This design was run with modified .lib files in place of the original ASAP7 PDK's. Gate delays, capacitances and power were changed (see the excerpt below), so these are not the results of the original ASAP7. The PDK's .lef, .gds and wire RC files are unchanged.

`config.mk`:
```
export PLATFORM = asap7
export DESIGN_NAME = pc_module
export DESIGN_NICKNAME = d
export VERILOG_FILES = /design/src/rtl/pc_module_pkg.sv /design/src/rtl/pc_align_check.sv /design/src/rtl/pc_module.sv
export SDC_FILE = /design/constraint.sdc
export NUM_CORES = 1
export LEC_CHECK = 0
export BUFFER_PORTS_ARGS = -buffer_cell BUFx3_ASAP7_75t_R
export CAP_MARGIN = 25
export CORE_MARGIN = 2
export CORE_UTILIZATION = 50
export CORNER = TC
export CTS_CLUSTER_DIAMETER = 15
export CTS_CLUSTER_SIZE = 16
export DETAILED_ROUTE_END_ITERATION = 12
export PLACE_DENSITY = 0.95
export SLEW_MARGIN = 25
export SYNTH_ARGS = -nofsm -noshare
export SYNTH_HDL_FRONTEND = slang
export SYNTH_SLANG_ARGS = --single-unit
export TC_NLDM_LIB_FILES = /design/modified/asap7sc7p5t_AO_RVT_TT_nldm_211120.lib /design/modified/asap7sc7p5t_INVBUF_RVT_TT_nldm_220122.lib /design/modified/asap7sc7p5t_OA_RVT_TT_nldm_211120.lib /design/modified/asap7sc7p5t_SIMPLE_RVT_TT_nldm_211120.lib /design/modified/asap7sc7p5t_SEQ_RVT_TT_nldm_220123.lib
```
`constraint.sdc`:
```
# times in ps, capacitances in fF
create_clock -name clk -period 690 [get_ports clk]
set_input_delay 172.5 -clock clk [delete_from_list [all_inputs] [get_ports clk]]
set_output_delay 172.5 -clock clk [all_outputs]
set_load 2 [all_outputs]
```
`src/rtl/pc_module_pkg.sv`:
```
// Shared constants and types for the program-counter block.
package pc_module_pkg;

  localparam int unsigned XLEN = 32;

  typedef logic [XLEN-1:0] pc_t;

  localparam pc_t DefaultResetVector = 32'h0000_0000;
  localparam pc_t PcInc              = 32'd4;

endpackage

```
`src/rtl/pc_align_check.sv`:
```
// Accept/reject decision for an incoming PC_Next based on its two low bits.
// With PC_MODULE_ALIGN_CHECK_EN undefined every address is accepted.
module pc_align_check (
  input  logic [1:0] pc_lo,
  output logic       accept
);

`ifdef PC_MODULE_ALIGN_CHECK_EN
  // Only word-aligned targets may be loaded.
  assign accept = (pc_lo == 2'b00);
`else
  logic unused_pc_lo;
  assign unused_pc_lo = ^pc_lo;
  assign accept       = 1'b1;
`endif

endmodule

```
`src/rtl/pc_module.sv`:
```
// Program counter register with combinational PC + PC_INC and an optional
// alignment check (macro PC_MODULE_ALIGN_CHECK_EN). Rejected misaligned targets
// leave PC untouched, pulse PC_Misaligned for one cycle and land in Bad_Addr.
module pc_module
  import pc_module_pkg::*;
#(
  parameter pc_t RESET_VECTOR = DefaultResetVector,
  parameter pc_t PC_INC       = PcInc
) (
  input  logic        clk,
  input  logic        rst,
  input  logic        en,
  input  logic [31:0] PC_Next,
  output logic [31:0] PC,
  output logic [31:0] PC_Plus4,
  output logic        PC_Misaligned,
  output logic [31:0] Bad_Addr
);

  logic accept;
  pc_t  pc_q, pc_d;

  pc_align_check u_align_check (
    .pc_lo  (PC_Next[1:0]),
    .accept (accept)
  );

  // Next PC: load only on an enabled, accepted request; otherwise hold.
  always_comb begin
    pc_d = pc_q;
    if (en && accept) begin
      pc_d = PC_Next;
    end
  end

  // PC register, asynchronously forced to the reset vector.
  always_ff @(posedge clk or negedge rst) begin
    if (!rst) begin
      pc_q <= RESET_VECTOR;
    end else begin
      pc_q <= pc_d;
    end
  end

  assign PC       = pc_q;
  assign PC_Plus4 = pc_q + PC_INC;

`ifdef PC_MODULE_ALIGN_CHECK_EN
  logic mis_q, mis_d;
  pc_t  bad_q, bad_d;

  // Rejection pulse is set only by the cycle's own rejected request.
  always_comb begin
    mis_d = 1'b0;
    bad_d = bad_q;
    if (en && !accept) begin
      mis_d = 1'b1;
      bad_d = PC_Next;
    end
  end

  // Fault-report registers, cleared asynchronously with the PC.
  always_ff @(posedge clk or negedge rst) begin
    if (!rst) begin
      mis_q <= 1'b0;
      bad_q <= '0;
    end else begin
      mis_q <= mis_d;
      bad_q <= bad_d;
    end
  end

  assign PC_Misaligned = mis_q;
  assign Bad_Addr      = bad_q;
`else
  assign PC_Misaligned = 1'b0;
  assign Bad_Addr      = '0;
`endif

endmodule

```
`asap7_excerpts/config.mk`:
```
# Some lines of asap7/config.mk
# A value set with ?= is a default, which the design's own settings replace.
export DONT_USE_CELLS          = *x1p*_ASAP7* *xp*_ASAP7*
export DONT_USE_CELLS          += SDF* ICG*
export IO_PLACER_H             ?= M4
export IO_PLACER_V             ?= M5
export MIN_ROUTING_LAYER       ?= M2
export MIN_CLK_ROUTING_LAYER   ?= M4
export MAX_ROUTING_LAYER       ?= M7
```
`asap7_excerpts/tech.lef`:
```
# Some lines of asap7/lef/asap7_tech_1x_201209.lef
LAYER M1
  TYPE ROUTING ;
  DIRECTION VERTICAL ;
  PITCH 0.036 ;
  WIDTH 0.018 ;
END M1
LAYER M2
  TYPE ROUTING ;
  DIRECTION HORIZONTAL ;
  WIDTH 0.018 ;
  PITCH 0.045 0.036 ;
END M2
LAYER M3
  TYPE ROUTING ;
  DIRECTION VERTICAL ;
  PITCH 0.036 ;
  WIDTH 0.018 ;
END M3
LAYER M4
  TYPE ROUTING ;
  DIRECTION HORIZONTAL ;
  PITCH 0.048 ;
  WIDTH 0.024 ;
END M4
LAYER M5
  TYPE ROUTING ;
  DIRECTION VERTICAL ;
  PITCH 0.048 ;
  WIDTH 0.024 ;
END M5
LAYER M6
  TYPE ROUTING ;
  DIRECTION HORIZONTAL ;
  PITCH 0.064 ;
  WIDTH 0.032 ;
END M6
LAYER M7
  TYPE ROUTING ;
  DIRECTION VERTICAL ;
  PITCH 0.064 ;
  WIDTH 0.032 ;
  TYPE ROUTING ;
  DIRECTION VERTICAL ;
END M7
# Some lines of asap7/lef/asap7sc7p5t_28_R_1x_220121a.lef
SITE asap7sc7p5t
  CLASS CORE ;
  SIZE 0.054 BY 0.270 ;
END asap7sc7p5t
```
`asap7_excerpts/setRC.tcl`:
```
# Some lines of asap7/setRC.tcl
# Resistance in kohm and capacitance in fF, per um of wire. Final timing uses extracted values instead.
set_layer_rc -layer M2 -resistance 4.62311E-02 -capacitance 1.84542E-01
set_layer_rc -layer M3 -resistance 3.63251E-02 -capacitance 1.53955E-01
set_layer_rc -layer M4 -resistance 2.03083E-02 -capacitance 1.89434E-01
set_layer_rc -layer M5 -resistance 1.93005E-02 -capacitance 1.71593E-01
set_layer_rc -layer M6 -resistance 1.18619E-02 -capacitance 1.76146E-01
set_layer_rc -layer M7 -resistance 1.25311E-02 -capacitance 1.47030E-01
set_wire_rc -signal -resistance 3.23151E-02 -capacitance 1.73323E-01
set_wire_rc -clock -resistance 5.13971E-02 -capacitance 1.44549E-01
```
`asap7_excerpts/modified/cells.lib`:
```
/* modified .lib: these are not the original PDK's values */
/* Excerpt of the modified library that the flow read. Cells: for some kinds of gate, the type with
   the most instances after synthesis of run 1. Some cells of the worst setup path after synthesis
   of run 1 are included. Some of that path's arcs have their delay table, with only the index
   points near the path's slews and loads. The other tables are samples, cut to their first index
   points. Units and nominal conditions, the same in each file, are given once. Everything else is
   left out. */
/* /design/modified/asap7sc7p5t_AO_RVT_TT_nldm_211120.lib (modified) */
library (asap7sc7p5t_AO_RVT_TT_nldm_211120) {
  delay_model : table_lookup;
  capacitive_load_unit (1,ff);
  leakage_power_unit : "1pW";
  time_unit : "1ps";
  voltage_unit : "1V";
  nom_voltage : 0.7;
  lu_table_template (delay_template_7x7_x1) {
    variable_1 : input_net_transition;
    variable_2 : total_output_net_capacitance;
  }
  power_lut_template (power_template_7x7_x1) {
    variable_1 : input_transition_time;
    variable_2 : total_output_net_capacitance;
  }
  cell (AO21x1_ASAP7_75t_R) {
    area : 0.08748;
    leakage_power () {
      value : 249.946;
    }
    pin (Y) {
      direction : output;
      function : "(A1 * A2) + (B)";
      max_capacitance : 46.08;
      timing () {
        related_pin : "A1";
        timing_sense : positive_unate;
        timing_type : combinational;
        cell_rise (delay_template_7x7_x1) {
          index_1 ("5, 10, 20");
          index_2 ("0.72, 1.44");
          values ( \
            "13.2945, 15.9039", \
            "14.1779, 16.786", \
            "15.8006, 18.4114" \
          );
        }
      }
      internal_power () {
        related_pin : "B";
        when : "(!A1 * !A2)";
        rise_power (power_template_7x7_x1) {
          index_1 ("5, 10");
          index_2 ("0.72, 1.44, 2.88");
          values ( \
            "0.135436, 0.140869, 0.145316", \
            "0.129862, 0.134988, 0.139599" \
          );
        }
      }
    }
    pin (A1) {
      direction : input;
      capacitance : 0.683911;
      rise_capacitance : 0.683911;
      fall_capacitance : 0.673399;
    }
    pin (A2) {
      direction : input;
      capacitance : 0.701125;
      rise_capacitance : 0.701125;
      fall_capacitance : 0.70062;
    }
    pin (B) {
      direction : input;
      capacitance : 0.702007;
      rise_capacitance : 0.694347;
      fall_capacitance : 0.702007;
    }
  }
}
/* /design/modified/asap7sc7p5t_INVBUF_RVT_TT_nldm_220122.lib (modified) */
library (asap7sc7p5t_INVBUF_RVT_TT_nldm_211120) {
  lu_table_template (delay_template_7x7_x1) {
    variable_1 : input_net_transition;
    variable_2 : total_output_net_capacitance;
  }
  power_lut_template (power_template_7x7_x1) {
    variable_1 : input_transition_time;
    variable_2 : total_output_net_capacitance;
  }
  cell (BUFx2_ASAP7_75t_R) {
    area : 0.0729;
    leakage_power () {
      value : 246.931;
    }
    pin (Y) {
      direction : output;
      function : "A";
      max_capacitance : 92.16;
      internal_power () {
        related_pin : "A";
        rise_power (power_template_7x7_x1) {
          index_1 ("5, 10");
          index_2 ("1.44, 2.88, 5.76");
          values ( \
            "0.154676, 0.162073, 0.168752", \
            "0.151432, 0.158214, 0.165779" \
          );
        }
      }
    }
    pin (A) {
      direction : input;
      capacitance : 0.753333;
      rise_capacitance : 0.753333;
      fall_capacitance : 0.753264;
    }
  }
  cell (BUFx6f_ASAP7_75t_R) {
    area : 0.1458;
    pin (Y) {
      direction : output;
      function : "A";
      max_capacitance : 184.32;
      timing () {
        related_pin : "A";
        timing_sense : positive_unate;
        timing_type : combinational;
        cell_fall (delay_template_7x7_x1) {
          index_1 ("10, 20");
          index_2 ("5.76, 11.52");
          values ( \
            "14.5534, 17.3036", \
            "17.1396, 19.8901" \
          );
        }
      }
    }
    pin (A) {
      direction : input;
      capacitance : 1.69605;
      rise_capacitance : 1.69438;
      fall_capacitance : 1.69605;
    }
  }
  cell (INVx1_ASAP7_75t_R) {
    area : 0.04374;
    leakage_power () {
      value : 70.5991;
    }
    pin (Y) {
      direction : output;
      function : "!A";
      max_capacitance : 46.08;
      timing () {
        related_pin : "A";
        timing_sense : negative_unate;
        timing_type : combinational;
        cell_rise (delay_template_7x7_x1) {
          index_1 ("5, 10, 20");
          index_2 ("0.72, 1.44");
          values ( \
            "5.87108, 8.36506", \
            "7.39446, 9.87351", \
            "9.85422, 12.9783" \
          );
        }
      }
    }
    pin (A) {
      direction : input;
      capacitance : 0.917493;
      rise_capacitance : 0.917493;
      fall_capacitance : 0.917078;
    }
  }
}
/* /design/modified/asap7sc7p5t_OA_RVT_TT_nldm_211120.lib (modified) */
library (asap7sc7p5t_OA_RVT_TT_nldm_211120) {
  lu_table_template (delay_template_7x7_x1) {
    variable_1 : input_net_transition;
    variable_2 : total_output_net_capacitance;
  }
  cell (OAI21x1_ASAP7_75t_R) {
    area : 0.11664;
    leakage_power () {
      value : 156.895;
    }
    pin (Y) {
      direction : output;
      function : "(!A1 * !A2) + (!B)";
      max_capacitance : 46.08;
      timing () {
        related_pin : "A1";
        timing_sense : negative_unate;
        timing_type : combinational;
        cell_rise (delay_template_7x7_x1) {
          index_1 ("5, 10");
          index_2 ("0.72, 1.44, 2.88");
          values ( \
            "6.50891, 8.30428, 11.8674", \
            "7.46462, 9.27801, 12.8637" \
          );
        }
      }
    }
    pin (A1) {
      direction : input;
      capacitance : 1.63523;
      rise_capacitance : 1.63523;
      fall_capacitance : 1.61266;
    }
    pin (A2) {
      direction : input;
      capacitance : 1.40017;
      rise_capacitance : 1.40017;
      fall_capacitance : 1.40006;
    }
    pin (B) {
      direction : input;
      capacitance : 1.83851;
      rise_capacitance : 1.83537;
      fall_capacitance : 1.83851;
    }
  }
}
/* /design/modified/asap7sc7p5t_SIMPLE_RVT_TT_nldm_211120.lib (modified) */
library (asap7sc7p5t_SIMPLE_RVT_TT_nldm_211120) {
  lu_table_template (delay_template_7x7_x1) {
    variable_1 : input_net_transition;
    variable_2 : total_output_net_capacitance;
  }
  cell (AND2x2_ASAP7_75t_R) {
    area : 0.08748;
    leakage_power () {
      value : 217.19;
    }
    pin (Y) {
      direction : output;
      function : "(A * B)";
      max_capacitance : 92.16;
    }
    pin (A) {
      direction : input;
      capacitance : 0.608991;
      rise_capacitance : 0.608991;
      fall_capacitance : 0.59233;
    }
    pin (B) {
      direction : input;
      capacitance : 0.663166;
      rise_capacitance : 0.662791;
      fall_capacitance : 0.663166;
    }
  }
  cell (AND2x4_ASAP7_75t_R) {
    area : 0.1458;
    pin (Y) {
      direction : output;
      function : "(A * B)";
      max_capacitance : 184.32;
      timing () {
        related_pin : "A";
        timing_sense : positive_unate;
        timing_type : combinational;
        cell_fall (delay_template_7x7_x1) {
          index_1 ("10, 20");
          index_2 ("2.88, 5.76");
          values ( \
            "19.145, 21.9552", \
            "22.522, 25.348" \
          );
        }
      }
    }
    pin (A) {
      direction : input;
      capacitance : 1.28875;
      rise_capacitance : 1.28875;
      fall_capacitance : 1.26018;
    }
    pin (B) {
      direction : input;
      capacitance : 1.24289;
      rise_capacitance : 1.24167;
      fall_capacitance : 1.24289;
    }
  }
  cell (NAND2x1_ASAP7_75t_R) {
    area : 0.08748;
    leakage_power () {
      value : 100.359;
    }
    pin (Y) {
      direction : output;
      function : "(!A) + (!B)";
      max_capacitance : 46.08;
      timing () {
        related_pin : "A";
        timing_sense : negative_unate;
        timing_type : combinational;
        cell_rise (delay_template_7x7_x1) {
          index_1 ("5, 10, 20");
          index_2 ("0.72, 1.44, 2.88");
          values ( \
            "10.5846, 13.6081, 19.5053", \
            "12.3343, 15.4571, 21.3345", \
            "16.0657, 19.1296, 25.0799" \
          );
        }
      }
    }
    pin (A) {
      direction : input;
      capacitance : 1.01989;
      rise_capacitance : 1.01989;
      fall_capacitance : 0.98259;
    }
    pin (B) {
      direction : input;
      capacitance : 1.02004;
      rise_capacitance : 1.01851;
      fall_capacitance : 1.02004;
    }
  }
  cell (NOR2x1_ASAP7_75t_R) {
    area : 0.08748;
    leakage_power () {
      value : 195.309;
    }
    pin (Y) {
      direction : output;
      function : "(!A * !B)";
      max_capacitance : 46.08;
      timing () {
        related_pin : "A";
        timing_sense : negative_unate;
        timing_type : combinational;
        cell_rise (delay_template_7x7_x1) {
          index_1 ("5, 10, 20");
          index_2 ("0.72, 1.44");
          values ( \
            "6.36236, 8.28569", \
            "7.39311, 9.33163", \
            "9.02966, 11.1867" \
          );
        }
      }
    }
    pin (A) {
      direction : input;
      capacitance : 1.04141;
      rise_capacitance : 1.00229;
      fall_capacitance : 1.04141;
    }
    pin (B) {
      direction : input;
      capacitance : 1.05787;
      rise_capacitance : 1.05787;
      fall_capacitance : 1.0553;
    }
  }
  cell (OR4x1_ASAP7_75t_R) {
    area : 0.10206;
    leakage_power () {
      value : 178.542;
    }
    pin (Y) {
      direction : output;
      function : "(A) + (B) + (C) + (D)";
      max_capacitance : 46.08;
    }
    pin (A) {
      direction : input;
      capacitance : 0.804836;
      rise_capacitance : 0.804836;
      fall_capacitance : 0.799872;
    }
    pin (B) {
      direction : input;
      capacitance : 0.745004;
      rise_capacitance : 0.73045;
      fall_capacitance : 0.745004;
    }
    pin (C) {
      direction : input;
      capacitance : 0.739499;
      rise_capacitance : 0.724989;
      fall_capacitance : 0.739499;
    }
    pin (D) {
      direction : input;
      capacitance : 0.765763;
      rise_capacitance : 0.748969;
      fall_capacitance : 0.765763;
    }
  }
  cell (OR4x2_ASAP7_75t_R) {
    area : 0.11664;
    pin (Y) {
      direction : output;
      function : "(A) + (B) + (C) + (D)";
      max_capacitance : 92.16;
      timing () {
        related_pin : "A";
        timing_sense : positive_unate;
        timing_type : combinational;
        cell_fall (delay_template_7x7_x1) {
          index_1 ("20, 40, 80");
          index_2 ("2.88, 5.76");
          values ( \
            "31.9259, 36.8165", \
            "35.6074, 40.4777", \
            "42.7372, 47.6181" \
          );
        }
      }
    }
    pin (A) {
      direction : input;
      capacitance : 0.80224;
      rise_capacitance : 0.80224;
      fall_capacitance : 0.80087;
    }
    pin (B) {
      direction : input;
      capacitance : 0.744629;
      rise_capacitance : 0.728808;
      fall_capacitance : 0.744629;
    }
    pin (C) {
      direction : input;
      capacitance : 0.740237;
      rise_capacitance : 0.724876;
      fall_capacitance : 0.740237;
    }
    pin (D) {
      direction : input;
      capacitance : 0.763746;
      rise_capacitance : 0.747137;
      fall_capacitance : 0.763746;
    }
  }
  cell (TIEHIx1_ASAP7_75t_R) {
    area : 0.04374;
    leakage_power () {
      value : 2.13947;
    }
    pin (H) {
      direction : output;
      function : "1";
    }
  }
  cell (XNOR2x2_ASAP7_75t_R) {
    area : 0.16038;
    leakage_power () {
      value : 409.209;
    }
    pin (Y) {
      direction : output;
      function : "(A * B) + (!A * !B)";
      max_capacitance : 92.16;
      timing () {
        related_pin : "A";
        timing_sense : positive_unate;
        timing_type : combinational;
        when : "B";
        cell_rise (delay_template_7x7_x1) {
          index_1 ("5, 10");
          index_2 ("1.44, 2.88");
          values ( \
            "19.4394, 22.72", \
            "20.4643, 23.7446" \
          );
        }
      }
    }
    pin (A) {
      direction : input;
      capacitance : 1.00183;
      rise_capacitance : 0.997445;
      fall_capacitance : 1.00183;
    }
    pin (B) {
      direction : input;
      capacitance : 0.968558;
      rise_capacitance : 0.968558;
      fall_capacitance : 0.860843;
    }
  }
}
/* /design/modified/asap7sc7p5t_SEQ_RVT_TT_nldm_220123.lib (modified) */
library (asap7sc7p5t_SEQ_RVT_TT_nldm_220123) {
  lu_table_template (delay_template_7x7) {
    variable_1 : input_net_transition;
    variable_2 : total_output_net_capacitance;
  }
  power_lut_template (passive_power_template_7x1) {
    variable_1 : input_transition_time;
  }
  cell (DFFASRHQNx1_ASAP7_75t_R) {
    area : 0.37908;
    leakage_power () {
      value : 429.947;
    }
    pin (QN) {
      direction : output;
      function : "IQN";
      max_capacitance : 46.08;
      timing () {
        related_pin : "CLK";
        timing_sense : non_unate;
        timing_type : rising_edge;
        cell_fall (delay_template_7x7) {
          index_1 ("5, 10");
          index_2 ("2.88, 5.76, 11.52, 23.04");
          values ( \
            "57.1337, 68.5485, 86.921, 119.881", \
            "58.6036, 70.0183, 88.3949, 121.352" \
          );
        }
      }
    }
    pin (CLK) {
      direction : input;
      capacitance : 0.661946;
      rise_capacitance : 0.661946;
      fall_capacitance : 0.659367;
      internal_power () {
        when : "(!D * !RESETN * !SETN * !QN)";
        rise_power (passive_power_template_7x1) {
          index_1 ("5, 10, 20");
          values ( \
            "0.315077, 0.311647, 0.305889" \
          );
        }
      }
    }
    pin (D) {
      direction : input;
      capacitance : 0.803201;
      rise_capacitance : 0.803201;
      fall_capacitance : 0.79902;
    }
    pin (RESETN) {
      direction : input;
      capacitance : 1.0579;
      rise_capacitance : 1.0579;
      fall_capacitance : 1.05437;
    }
    pin (SETN) {
      direction : input;
      capacitance : 1.54361;
      rise_capacitance : 1.54045;
      fall_capacitance : 1.54361;
    }
    ff (IQN,IQNN) {
      clear : "!SETN";
      clocked_on : "CLK";
      next_state : "!D";
      preset : "!RESETN";
    }
  }
}
```
(results with the modified .lib)
Use of the excerpt's cells after synthesis of run 1 --
Cells by type:
- BUFx2 | number 42, area 3.062 µm²
- AO21x1 | number 34, area 2.974 µm²
- NOR2x1 | number 34, area 2.974 µm²
- INVx1 | number 34, area 1.487 µm²
- DFFASRHQNx1 | number 32, area 12.131 µm²
- XNOR2x2 | number 13, area 2.085 µm²
- OR4x1 | number 11, area 1.123 µm²
- AND2x2 | number 6, area 0.525 µm²
- OAI21x1 | number 4, area 0.467 µm²
- OR4x2 | number 2, area 0.233 µm²
- AND2x4 | number 1, area 0.146 µm²
- BUFx6f | number 1, area 0.146 µm²
- NAND2x1 | number 1, area 0.087 µm²
- TIEHIx1 | number 1, area 0.044 µm²
- types not in the excerpt (13) | number 29, area 3.470 µm²
- total | number 245, area 30.953 µm²

Slew, load and delay along the worst setup path after synthesis of run 1 --
Ideal clock, no wire load.
Launch: path kind register -> output, clock arrival at the launching flip-flop 0.0 ps
Arcs:
- DFFASRHQNx1 | arc CLK -> QN, edge in and out rise -> fall, slew at the input 0.0 ps, load 6.50 fF, arc delay 69.4 ps
- OR4x2 | arc A -> Y, edge in and out fall -> fall, slew at the input 51.9 ps, load 4.46 fF, arc delay 40.4 ps
- OR4x1 | arc D -> Y, edge in and out fall -> fall, slew at the input 18.8 ps, load 1.70 fF, arc delay 29.4 ps
- BUFx6f | arc A -> Y, edge in and out fall -> fall, slew at the input 14.1 ps, load 8.13 fF, arc delay 16.8 ps
- OR4x2 | arc D -> Y, edge in and out fall -> fall, slew at the input 10.2 ps, load 3.60 fF, arc delay 35.0 ps
- OR3x1 | arc C -> Y, edge in and out fall -> fall, slew at the input 16.8 ps, load 2.44 fF, arc delay 25.2 ps
- AND2x4 | arc A -> Y, edge in and out fall -> fall, slew at the input 15.8 ps, load 2.00 fF, arc delay 20.2 ps
At the end point: data arrival time 236.5 ps, data required time 517.5 ps, setup slack 281.0 ps

(results with the modified .lib)
==> results of run 1 <==
## worst max-delay path by stage
stage | to | slack, ps | cells past startpoint
final | PC_Plus4[22] | 210 | 6
after global routing | PC_Plus4[31] | 200 | 6
after detailed placement | PC_Plus4[22] | 260 | 6
after CTS | PC_Plus4[22] | 210 | 6
after global placement | PC_Plus4[22] | 263 | 6
after floorplan | PC_Plus4[22] | 281 | 6
## logic make-up (layout without fill, tap and decap cells)
| kind of cell | count (synthesis) | count (layout) | synth area share [%] |
|---|---|---|---|
| buffers and inverters | 77 | 140 | 15.2 |
| AND/OR/NAND/NOR | 72 | 72 | 22.7 |
| AO/OA/AOI/OAI | 45 | 45 | 13.8 |
| flip-flops | 32 | 32 | 39.2 |
| XOR/XNOR | 17 | 17 | 8.95 |
| other | 2 | 65 | 0.283 |
## cell usage in the layout, fill, tap and decap left out, types with 3 or more instances in the layout
cell	netlist	final
BUFx2	42	5
TIEHIx1	1	32
AOI21x1	4	4
XNOR2x2	13	13
OR3x1	8	8
AND2x2	6	6
AO21x1	34	34
INVx1	34	34
OAI21x1	4	4
OR4x1	11	11
OR5x1	3	3
BUFx3	0	98
XNOR2x1	3	3
NOR2x1	34	34
DFFASRHQNx1	32	32
TIELOx1	1	33
## stage by stage
step	utilization (%)	setup slack [ps]	cells
2_1_floorplan	-	281	308
6_report	70.4	210	427
3_3_place_gp	69.2	263	419
5_1_grt	70.4	200	427
4_1_cts	70.4	210	427
3_5_place_dp	69.2	260	419
## report_power, final
part / internal (mW) / total, mW / leakage [nW] / switching, mW
Clock: 0.0121 / 0.0376 / 1.22 / 0.0255
Combinational: 0.0276 / 0.0563 / 39.7 / 0.0286
Sequential: 0.0571 / 0.0674 / 8.30 / 0.0102
Total: 0.0968 / 0.161 / 49.3 / 0.0644
## worst reg2reg max path, delay by kind of cell (launching register included)
| family | cells | stage delay (ps) |
|---|---|---|
| DFF | 1 | 80 |
| and+or+nand+nor | 1 | 14 |
| AOI/OAI and AO/OA | 1 | 15 |
## metal layers
metal | up-vias | global-route usage [%] | part of all wire, %
M1 | 929 | - | -
M2 | 1276 | 13.5 | 31
M3 | 211 | 14.7 | 46
M4 | 74 | 4.07 | 14
M5 | 0 | 3.62 | 8.7
M6 | 0 | 0 | 0
M7 | - | 0 | 0
## area by class of cell
type,instances,area [sq um],area share [%]
clock buffer,7,0.598,1.44
tap,56,1.63,3.95
multi-input combinational,134,14.0,33.9
tie,65,2.84,6.87
sequential,32,12.1,29.3
clock inverter,1,0.0729,0.176
timing repair buffer,98,8.57,20.7
inverter,34,1.49,3.59
==> out/qor.yml, run 1 <==
status:
  status: "finished, final reports clean"
worst_setup_path:
  startpoint: "PC[2]$_DFFE_PN0P_"
  r2r-end: "PC[25]$_DFFE_PN0P_"
  critPathMaxFanout: 8
  cpPeakStageDelay_ps: 75
  crit_family: "simple AND/OR/NAND/NOR gates"
  start_kind: "register"
  setup.worst_path.end_class: "output port"
  r2r_setup_slack_ps: 570
  worstSetupPathType: "register to output port"
  path_cells: "OR4x2 -> OR4x1 -> OR4x2 -> OR3x1 -> AND2x4 -> BUFx3"
  crit_top_cell: "OR4x2"
  crit_arrival_ps: 308
  cp_slowest_cell: "DFFASRHQNx1"
  cp_data_required_time_ps: 518
  ff2ff_path_depth: 2
  cp_num_buf_inv: 1
  r2r-start: "PC[25]$_DFFE_PN0P_"
detailed_routing:
  drtPass1Iterations: 2
  wl_per_cell_um: 2.02
  via_per_inst: 5.83
  wl_m2_um: 270
  routed_wl_um: 862
  drt_iter0_markers: 54
  num_vias: 2490
  wl_m3_um: 397
  drc: 0
  drtAntennaViolNets: 0
  wl_m4_um: 117
grt:
  grtUsageTotal_pct: 7.31
  grt_max_degree: 65
  grt.overflow.total: 0
  grt_pass1_vias: 2354
  grt_pass1_wl_mm: 1.27
pwr:
  total_leakage_power_nw: 49.3
  peakVddDrop_mv: 0.971
  power.total_mw: 0.161
  pwr_density_cell_nw_per_um2: 3900
final_layout:
  postLayoutCellArea_sq_um: 41.4
  antennaDiodeCount: 0
  syn2layout_area_growth_pct: 33.7
  largest_reg_flops: 32
  drive_above_1_share_pct: 36.7
  final_nets: 405
  fillers: 349
cts:
  cts_made_buffers: 5
  post-cts-setup-buffers: 0
  cts-root-buf: "BUFx2"
  cts_resized: 0
  clk_latency_ps: 41
  clkTransAtPathRegs_ps: 30
  clock_sinks: 32
  h-tree-depth: 2
  clockBufferDepth: 2
  cts_tree: "done"
  holdBufCountCts: 0
timing:
  fin_crit_ps: 480
  fin_skew_ps: 0
  whs_ps: 62.4
  drv_slew: 0
  tightest_slew_ps: 168
  max_freq_mhz: 2080
  fin_crit_sh_pct: 69.6
  rsz0062_at_grt: "false"
  tns_ps: 0
  relSlewSlack_pct: 47.4
  hold_viol_final: 0
  setup_viol: 0
logic_synthesis:
  synth_flop_cell: "DFFASRHQNx1"
  syn_inst: 245
  syn_avg_cell_area_sq_um: 0.126
  yosysMostFrequentCell: "BUFx2"
  postSynth.asyncResetShare_pct: 100
  yosys.area.top_type_share_pct: 39.2
  yosys.area.top_type: "DFFASRHQNx1"
  ys_seq_elements: 32
  ys_types: 27
  yosysWarnings: 1
  netlist_area_sq_um: 31.0
  netlist_top_cells_area: "DFFASRHQNx1, BUFx2, AO21x1, NOR2x1, XNOR2x2"
  yosys-top-cells-count: "BUFx2, AO21x1, INVx1, NOR2x1, DFFASRHQNx1"
  ys_seq_area_share_pct: 39.2
place:
  port_buffers: 98
  hpwl_um: 733
  dpl_cell_area_sq_um: 40.7
  gp_congestion: 0.560
floorplan:
  dieArea_sq_um: 141
  fp.dieW_um: 11.9
  boundaryPins: 132
  core_region_area_sq_um: 58.8
  initial_core_util_pct: 52.7
  num_rows: 28
  die_h_um: 11.9
run:
  cap_violations: 0
min_path:
  min-delay-start: "PC[31]$_DFFE_PN0P_"
  min_to: "PC[31]$_DFFE_PN0P_"
  min_path_type: "register to register"
  hold_path_depth: 2
(Power assumes the default switching activity.)
==> inputs of run 2 (changes only) <==
Settings changed: CORE_UTILIZATION 50 to 47, PLACE_DENSITY 0.95 to 0.92.
Clock period 690 ps to 497 ps, I/O delays scaled along.
(results with the modified .lib)
==> run 2 against run 1 <==
  * Clock-buffer cell count is 1 lower
  * Cell area is essentially flat
  * Non-clock buffer count is the same
  * Clock skew stayed put
  * Sequential share of layout area about the same
  * Register-to-register slack got worse by 190 ps
  * Core utilization down 4.7 points
  * Global-route usage decreased by 0.46 points
  * Final cell count is 0.47% higher
==> out/qor.yml, run 2 (same netlist as run 1, synthesis figures left out) <==
status:
  status: "finished, final reports clean"
timing:
  fin_crit_ps: 433
  tightest_slew_ps: 182  # +13.5 ps
  fin_crit_sh_pct: 87.1
  rsz0062_at_grt: "false"
  fin_skew_ps: 0  # unchanged
  whs_ps: 61.6  # -0.767 ps
  relSlewSlack_pct: 43.2  # -4.2 points
  setup_ws_ps: 64.1  # -146 ps
  tns_ps: 0  # unchanged
  drv_slew: 0  # unchanged
  hold_viol_final: 0  # unchanged
  setup_viol: 0  # unchanged
  max_freq_mhz: 2310
grt:
  grt_pass1_vias: 2380  # +1.1%
  grtUsageTotal_pct: 6.85  # -0.46 points
  grt.overflow.total: 0  # unchanged
  grt_pass1_wl_mm: 1.28  # +1.3%
  grt_max_degree: 65  # unchanged
detailed_routing:
  num_vias: 2420  # -2.8%
  wl_m3_um: 401  # +1.0%
  via_per_inst: 5.64  # -3.3%
  drc: 0  # unchanged
  drtAntennaViolNets: 0  # unchanged
  drt_iter0_markers: 79  # +46%
  wl_per_cell_um: 1.97  # -2.7%
  routed_wl_um: 843  # -2.2%
  wl_m2_um: 257  # -4.8%
  wl_m4_um: 107  # -8.5%
  drtPass1Iterations: 3  # +1
worst_setup_path:
  setup.worst_path.end_class: "output port"
  r2r_setup_slack_ps: 376  # -193 ps
  cp_data_required_time_ps: 373  # -145 ps
  crit_arrival_ps: 309  # about the same
  critPathMaxFanout: 8  # unchanged
  worstSetupPathType: "register to output port"
  start_kind: "register"
floorplan:
  core_region_area_sq_um: 63.0  # +7.2%
  die_h_um: 12.1  # +2.1%
  num_rows: 29  # +3.6%
  initial_core_util_pct: 49.1  # -3.5 points
  fp.dieW_um: 12.1  # +2.1%
  boundaryPins: 132  # unchanged
  dieArea_sq_um: 147  # +4.2%
place:
  place_ws_ps: 116  # -145 ps
  hpwl_um: 717  # -2.3%
  gp_congestion: 0.564  # +0.75%
  port_buffers: 98  # unchanged
min_path:
  min_path_type: "register to register"
cts:
  clkTransAtPathRegs_ps: 30  # about the same
  cts_resized: 0  # unchanged
  clockBufferDepth: 2  # unchanged
  post-cts-setup-buffers: 0  # unchanged
  holdBufCountCts: 0  # unchanged
  clk_latency_ps: 41  # about the same
  cts-root-buf: "BUFx2"
  h-tree-depth: 2  # unchanged
  clock_sinks: 32  # unchanged
  cts_tree: "done"
  cts_made_buffers: 5  # unchanged
run:
  cap_violations: 0  # unchanged
final_layout:
  final_nets: 405  # unchanged
  syn2layout_area_growth_pct: 33.6  # about the same
  fillers: 368  # +5.4%
  drive_above_1_share_pct: 36.7  # unchanged
  layout_commonest_cell: "BUFx3"
  final_cell_mix: "BUFx3, INVx1, NOR2x1, AO21x1, TIELOx1"
  antennaDiodeCount: 0  # unchanged
  largest_reg_flops: 32  # unchanged
pwr:
  pwr_density_cell_nw_per_um2: 5330  # +37%
  total_leakage_power_nw: 49.0  # -0.43%
  peakVddDrop_mv: 1.53  # +58%
[run 2: changes by cell type in the layout (fill, tap and decap cells not counted), sizes merged]
cell	delta
BUF	-1
INV	+1
[run 2: metrics by stage]
step           total power, mW  util [%]  std cells  cell area (sq um)
5_1_grt                  0.228      65.7        429               41.4
6_report                 0.220      65.7        429               41.4
2_1_floorplan            0.145         -        308               33.7
4_1_cts                  0.221      65.7        429               41.4
3_5_place_dp             0.174      64.7        421               40.8
3_3_place_gp             0.173      64.7        421               40.8
[run 2: worst paths after layout]
check                                    from                 end  depth (start not counted)
setup reg to reg           PC[13]$_DFFE_PN0P_  PC[13]$_DFFE_PN0P_                          2
max in group asynchronous                 rst  PC[21]$_DFFE_PN0P_                          1
hold reg to reg             PC[0]$_DFFE_PN0P_   PC[0]$_DFFE_PN0P_                          2
hold / removal              PC[0]$_DFFE_PN0P_   PC[0]$_DFFE_PN0P_                          2
setup / recovery            PC[2]$_DFFE_PN0P_        PC_Plus4[22]                          6
min in group asynchronous                 rst   PC[6]$_DFFE_PN0P_                          1
[run 2: worst max-delay path, stage by stage (launching register included)]
cell         delay (ps)
DFFASRHQNx1          76
OR4x2                41
OR4x1                48
OR4x2                40
OR3x1                26
AND2x4               20
BUFx3                13
[run 2: metal layers]
layer  global-route usage [%]  vias up  part of all wire, %
M3                       14.0      187                   48
M6                          0        0                    0
M2                       11.5     1222                   30
M5                       3.53        0                  9.1
M4                       4.54       83                   13
M1                          -      928                    -
M7                          0        -                    0
[run 2: report_power, final]
group	leakage, nW	internal [mW]	switching, mW
clock network	1.01	0.0138	0.0351
registers	8.30	0.0793	0.0141
logic	39.7	0.0384	0.0397
[run 2: layout make-up]
type	instances	area (sq um)	area share (%)
Multi-Input combinational cell	134	14.0	33.9
Tie cell	65	2.84	6.87
Inverter	34	1.49	3.60
Timing Repair Buffer	98	8.57	20.7
Clock buffer	6	0.481	1.16
Sequential cell	32	12.1	29.3
Clock inverter	2	0.117	0.282
Tap cell	58	1.69	4.09
==> inputs of run 3 (changes only) <==
Settings changed: ABC_AREA set to 0, CORE_MARGIN 2 to 0.5.
(results with the modified .lib)
==> run 3 against run 2 <==
  * Clock power down 2%
  * First-iteration DRC count fell by 67%
  * Clock-buffer cell count stayed put
  * Die area fell by 43%
  * Combinational power fell by 2%
  * Critical path type unchanged
  * Largest cell class unchanged
==> out/qor.yml, run 3 (same netlist as run 1, synthesis figures left out) <==
final_layout:
  syn2layout_area_growth_pct: 33.5  # about the same
  largest_reg_flops: 32  # unchanged
  antennaDiodeCount: 0  # unchanged
  drive_above_1_share_pct: 36.7  # unchanged
  layout_commonest_cell: "BUFx3"
  final_cell_mix: "BUFx3, INVx1, NOR2x1, AO21x1, TIELOx1"
  final_nets: 405  # unchanged
worst_setup_path:
  cpPeakStageDelay_ps: 76  # about the same
  start_kind: "register"
  cp.depth: 6  # unchanged
  crit_family: "simple AND/OR/NAND/NOR gates"
  crit_arrival_ps: 309  # about the same
  r2r-start: "PC[25]$_DFFE_PN0P_"
  ff2ff_path_depth: 2  # unchanged
  crit_top_cell: "OR4x2"
  critPathMaxFanout: 8  # unchanged
  setup.worst_path.end_class: "output port"
  cp_data_required_time_ps: 373  # about the same
  r2r-end: "PC[25]$_DFFE_PN0P_"
  cp_num_buf_inv: 1  # unchanged
  startpoint: "PC[2]$_DFFE_PN0P_"
  endpoint: "PC_Plus4[22]"
  worstSetupPathType: "register to output port"
  path_cells: "OR4x2 -> OR4x1 -> OR4x2 -> OR3x1 -> AND2x4 -> BUFx3"
  r2r_setup_slack_ps: 376  # about the same
  cp_slowest_cell: "DFFASRHQNx1"
detailed_routing:
  wl_m3_um: 316  # -21%
  drc: 0  # unchanged
  via_per_inst: 5.74  # +1.8%
  drt_iter0_markers: 26  # -67%
  drtAntennaViolNets: 0  # unchanged
  num_vias: 2463  # +1.8%
  wl_m4_um: 72  # -33%
  routed_wl_um: 636  # -25%
  drtPass1Iterations: 3  # unchanged
  wl_m2_um: 204  # -21%
  wl_per_cell_um: 1.48  # -25%
floorplan:
  fp.dieW_um: 9.12  # -25%
  core_region_area_sq_um: 63.0  # unchanged
  initial_core_util_pct: 49.1  # unchanged
  num_rows: 29  # unchanged
  dieArea_sq_um: 83.1  # -43%
  boundaryPins: 132  # unchanged
  die_h_um: 9.12  # -25%
timing:
  setup_viol: 0  # unchanged
  hold_viol_final: 0  # unchanged
  tightest_slew_ps: 178  # -4.02 ps
  fin_skew_ps: 0  # unchanged
  relSlewSlack_pct: 44.4  # +1.3 points
  tns_ps: 0  # unchanged
  fin_crit_sh_pct: 87.2  # about the same
  drv_slew: 0  # unchanged
  rsz0062_at_grt: "false"
  max_freq_mhz: 2310  # about the same
  fin_crit_ps: 433  # +0.339 ps
  setup_ws_ps: 63.8  # -0.339 ps
place:
  port_buffers: 98  # unchanged
  hpwl_um: 513  # -28%
  place_ws_ps: 116  # +0.364 ps
  gp_congestion: 0.577  # +2.2%
grt:
  grt_pass1_vias: 2378  # -0.084%
  grtUsageTotal_pct: 9.75  # +2.9 points
  grt_max_degree: 65  # unchanged
  grt.overflow.total: 0  # unchanged
  grt_pass1_wl_mm: 1.00  # -22%
min_path:
  min_path_type: "register to register"
pwr:
  pwr_density_cell_nw_per_um2: 5270  # -1.1%
  total_leakage_power_nw: 49.0  # -0.18%
  peakVddDrop_mv: 1.47  # -4.3%
cts:
  cts_made_buffers: 5  # unchanged
  cts_resized: 0  # unchanged
  holdBufCountCts: 0  # unchanged
  post-cts-setup-buffers: 0  # unchanged
  clkTransAtPathRegs_ps: 31  # about the same
  clock_sinks: 32  # unchanged
  clockBufferDepth: 2  # unchanged
  cts_tree: "done"
  h-tree-depth: 2  # unchanged
  cts-root-buf: "BUFx2"
  clk_latency_ps: 42  # about the same
run:
  cap_violations: 0  # unchanged
status:
  status: "finished, final reports clean"
run 3: changes by cell type in the layout (fill, tap and decap cells not counted):
cell,delta
INVx2,-1
BUFx4f,-1
BUFx2,+1
INVx3,+1
run 3: metrics by stage:
| stage | area [sq um] | power, mW | utilization (%) | instances | hold WS [ps] |
|---|---|---|---|---|---|
| floorplan | 33.7 | 0.145 | - | 308 | 61.3 |
| global placement | 40.8 | 0.171 | 64.7 | 421 | 63.2 |
| detailed placement | 40.8 | 0.172 | 64.7 | 421 | 62.8 |
| CTS | 41.3 | 0.218 | 65.6 | 429 | 61.7 |
| global route | 41.3 | 0.224 | 65.6 | 429 | 63.7 |
| finish | 41.3 | 0.218 | 65.6 | 429 | 61.5 |
run 3: layout make-up:
| cell class | count | area [sq um] |
|---|---|---|
| clock buffers | 6 | 0.437 |
| clock inverters | 2 | 0.131 |
| fillers | 326 | 21.7 |
| inverters | 34 | 1.49 |
| multi-input cells | 134 | 14.0 |
| flip-flops and latches | 32 | 12.1 |
| well taps | 58 | 1.69 |
| tie cells | 65 | 2.84 |
| repair buffers | 98 | 8.57 |
run 3: per-layer routing:
metal	up-vias	track usage, %	part of all wire [%]
M7	-	0	0
M4	80	3.60	11
M1	928	-	-
M5	0	3.97	6.8
M6	0	0	0
M3	210	20.4	50
M2	1245	19.6	32
run 3: worst min path at each step:
stage | cells past startpoint | slack (ps) | start | end
3_5_place_dp | 2 | 63 | PC[1]$_DFFE_PN0P_ | PC[1]$_DFFE_PN0P_
6_report | 2 | 61 | PC[1]$_DFFE_PN0P_ | PC[1]$_DFFE_PN0P_
5_1_grt | 2 | 64 | PC[1]$_DFFE_PN0P_ | PC[1]$_DFFE_PN0P_
3_3_place_gp | 2 | 63 | PC[1]$_DFFE_PN0P_ | PC[1]$_DFFE_PN0P_
4_1_cts | 2 | 62 | PC[1]$_DFFE_PN0P_ | PC[1]$_DFFE_PN0P_
2_1_floorplan | 2 | 61 | PC[31]$_DFFE_PN0P_ | PC[31]$_DFFE_PN0P_
run 3: power by group:
group,internal [mW],switching [mW],leakage [nW],total (mW)
sequential,0.0793,0.0140,8.30,0.0933
clock,0.0127,0.0349,0.917,0.0477
combinational,0.0383,0.0384,39.7,0.0768
total,0.130,0.0874,49.0,0.218
run 3: worst register-to-register path, delay by kind of cell (launching register included):
family / cells / stage delay [ps]
AOI/OAI and AO/OA: 1 / 15
DFF: 1 / 81
and+or+nand+nor: 1 / 14
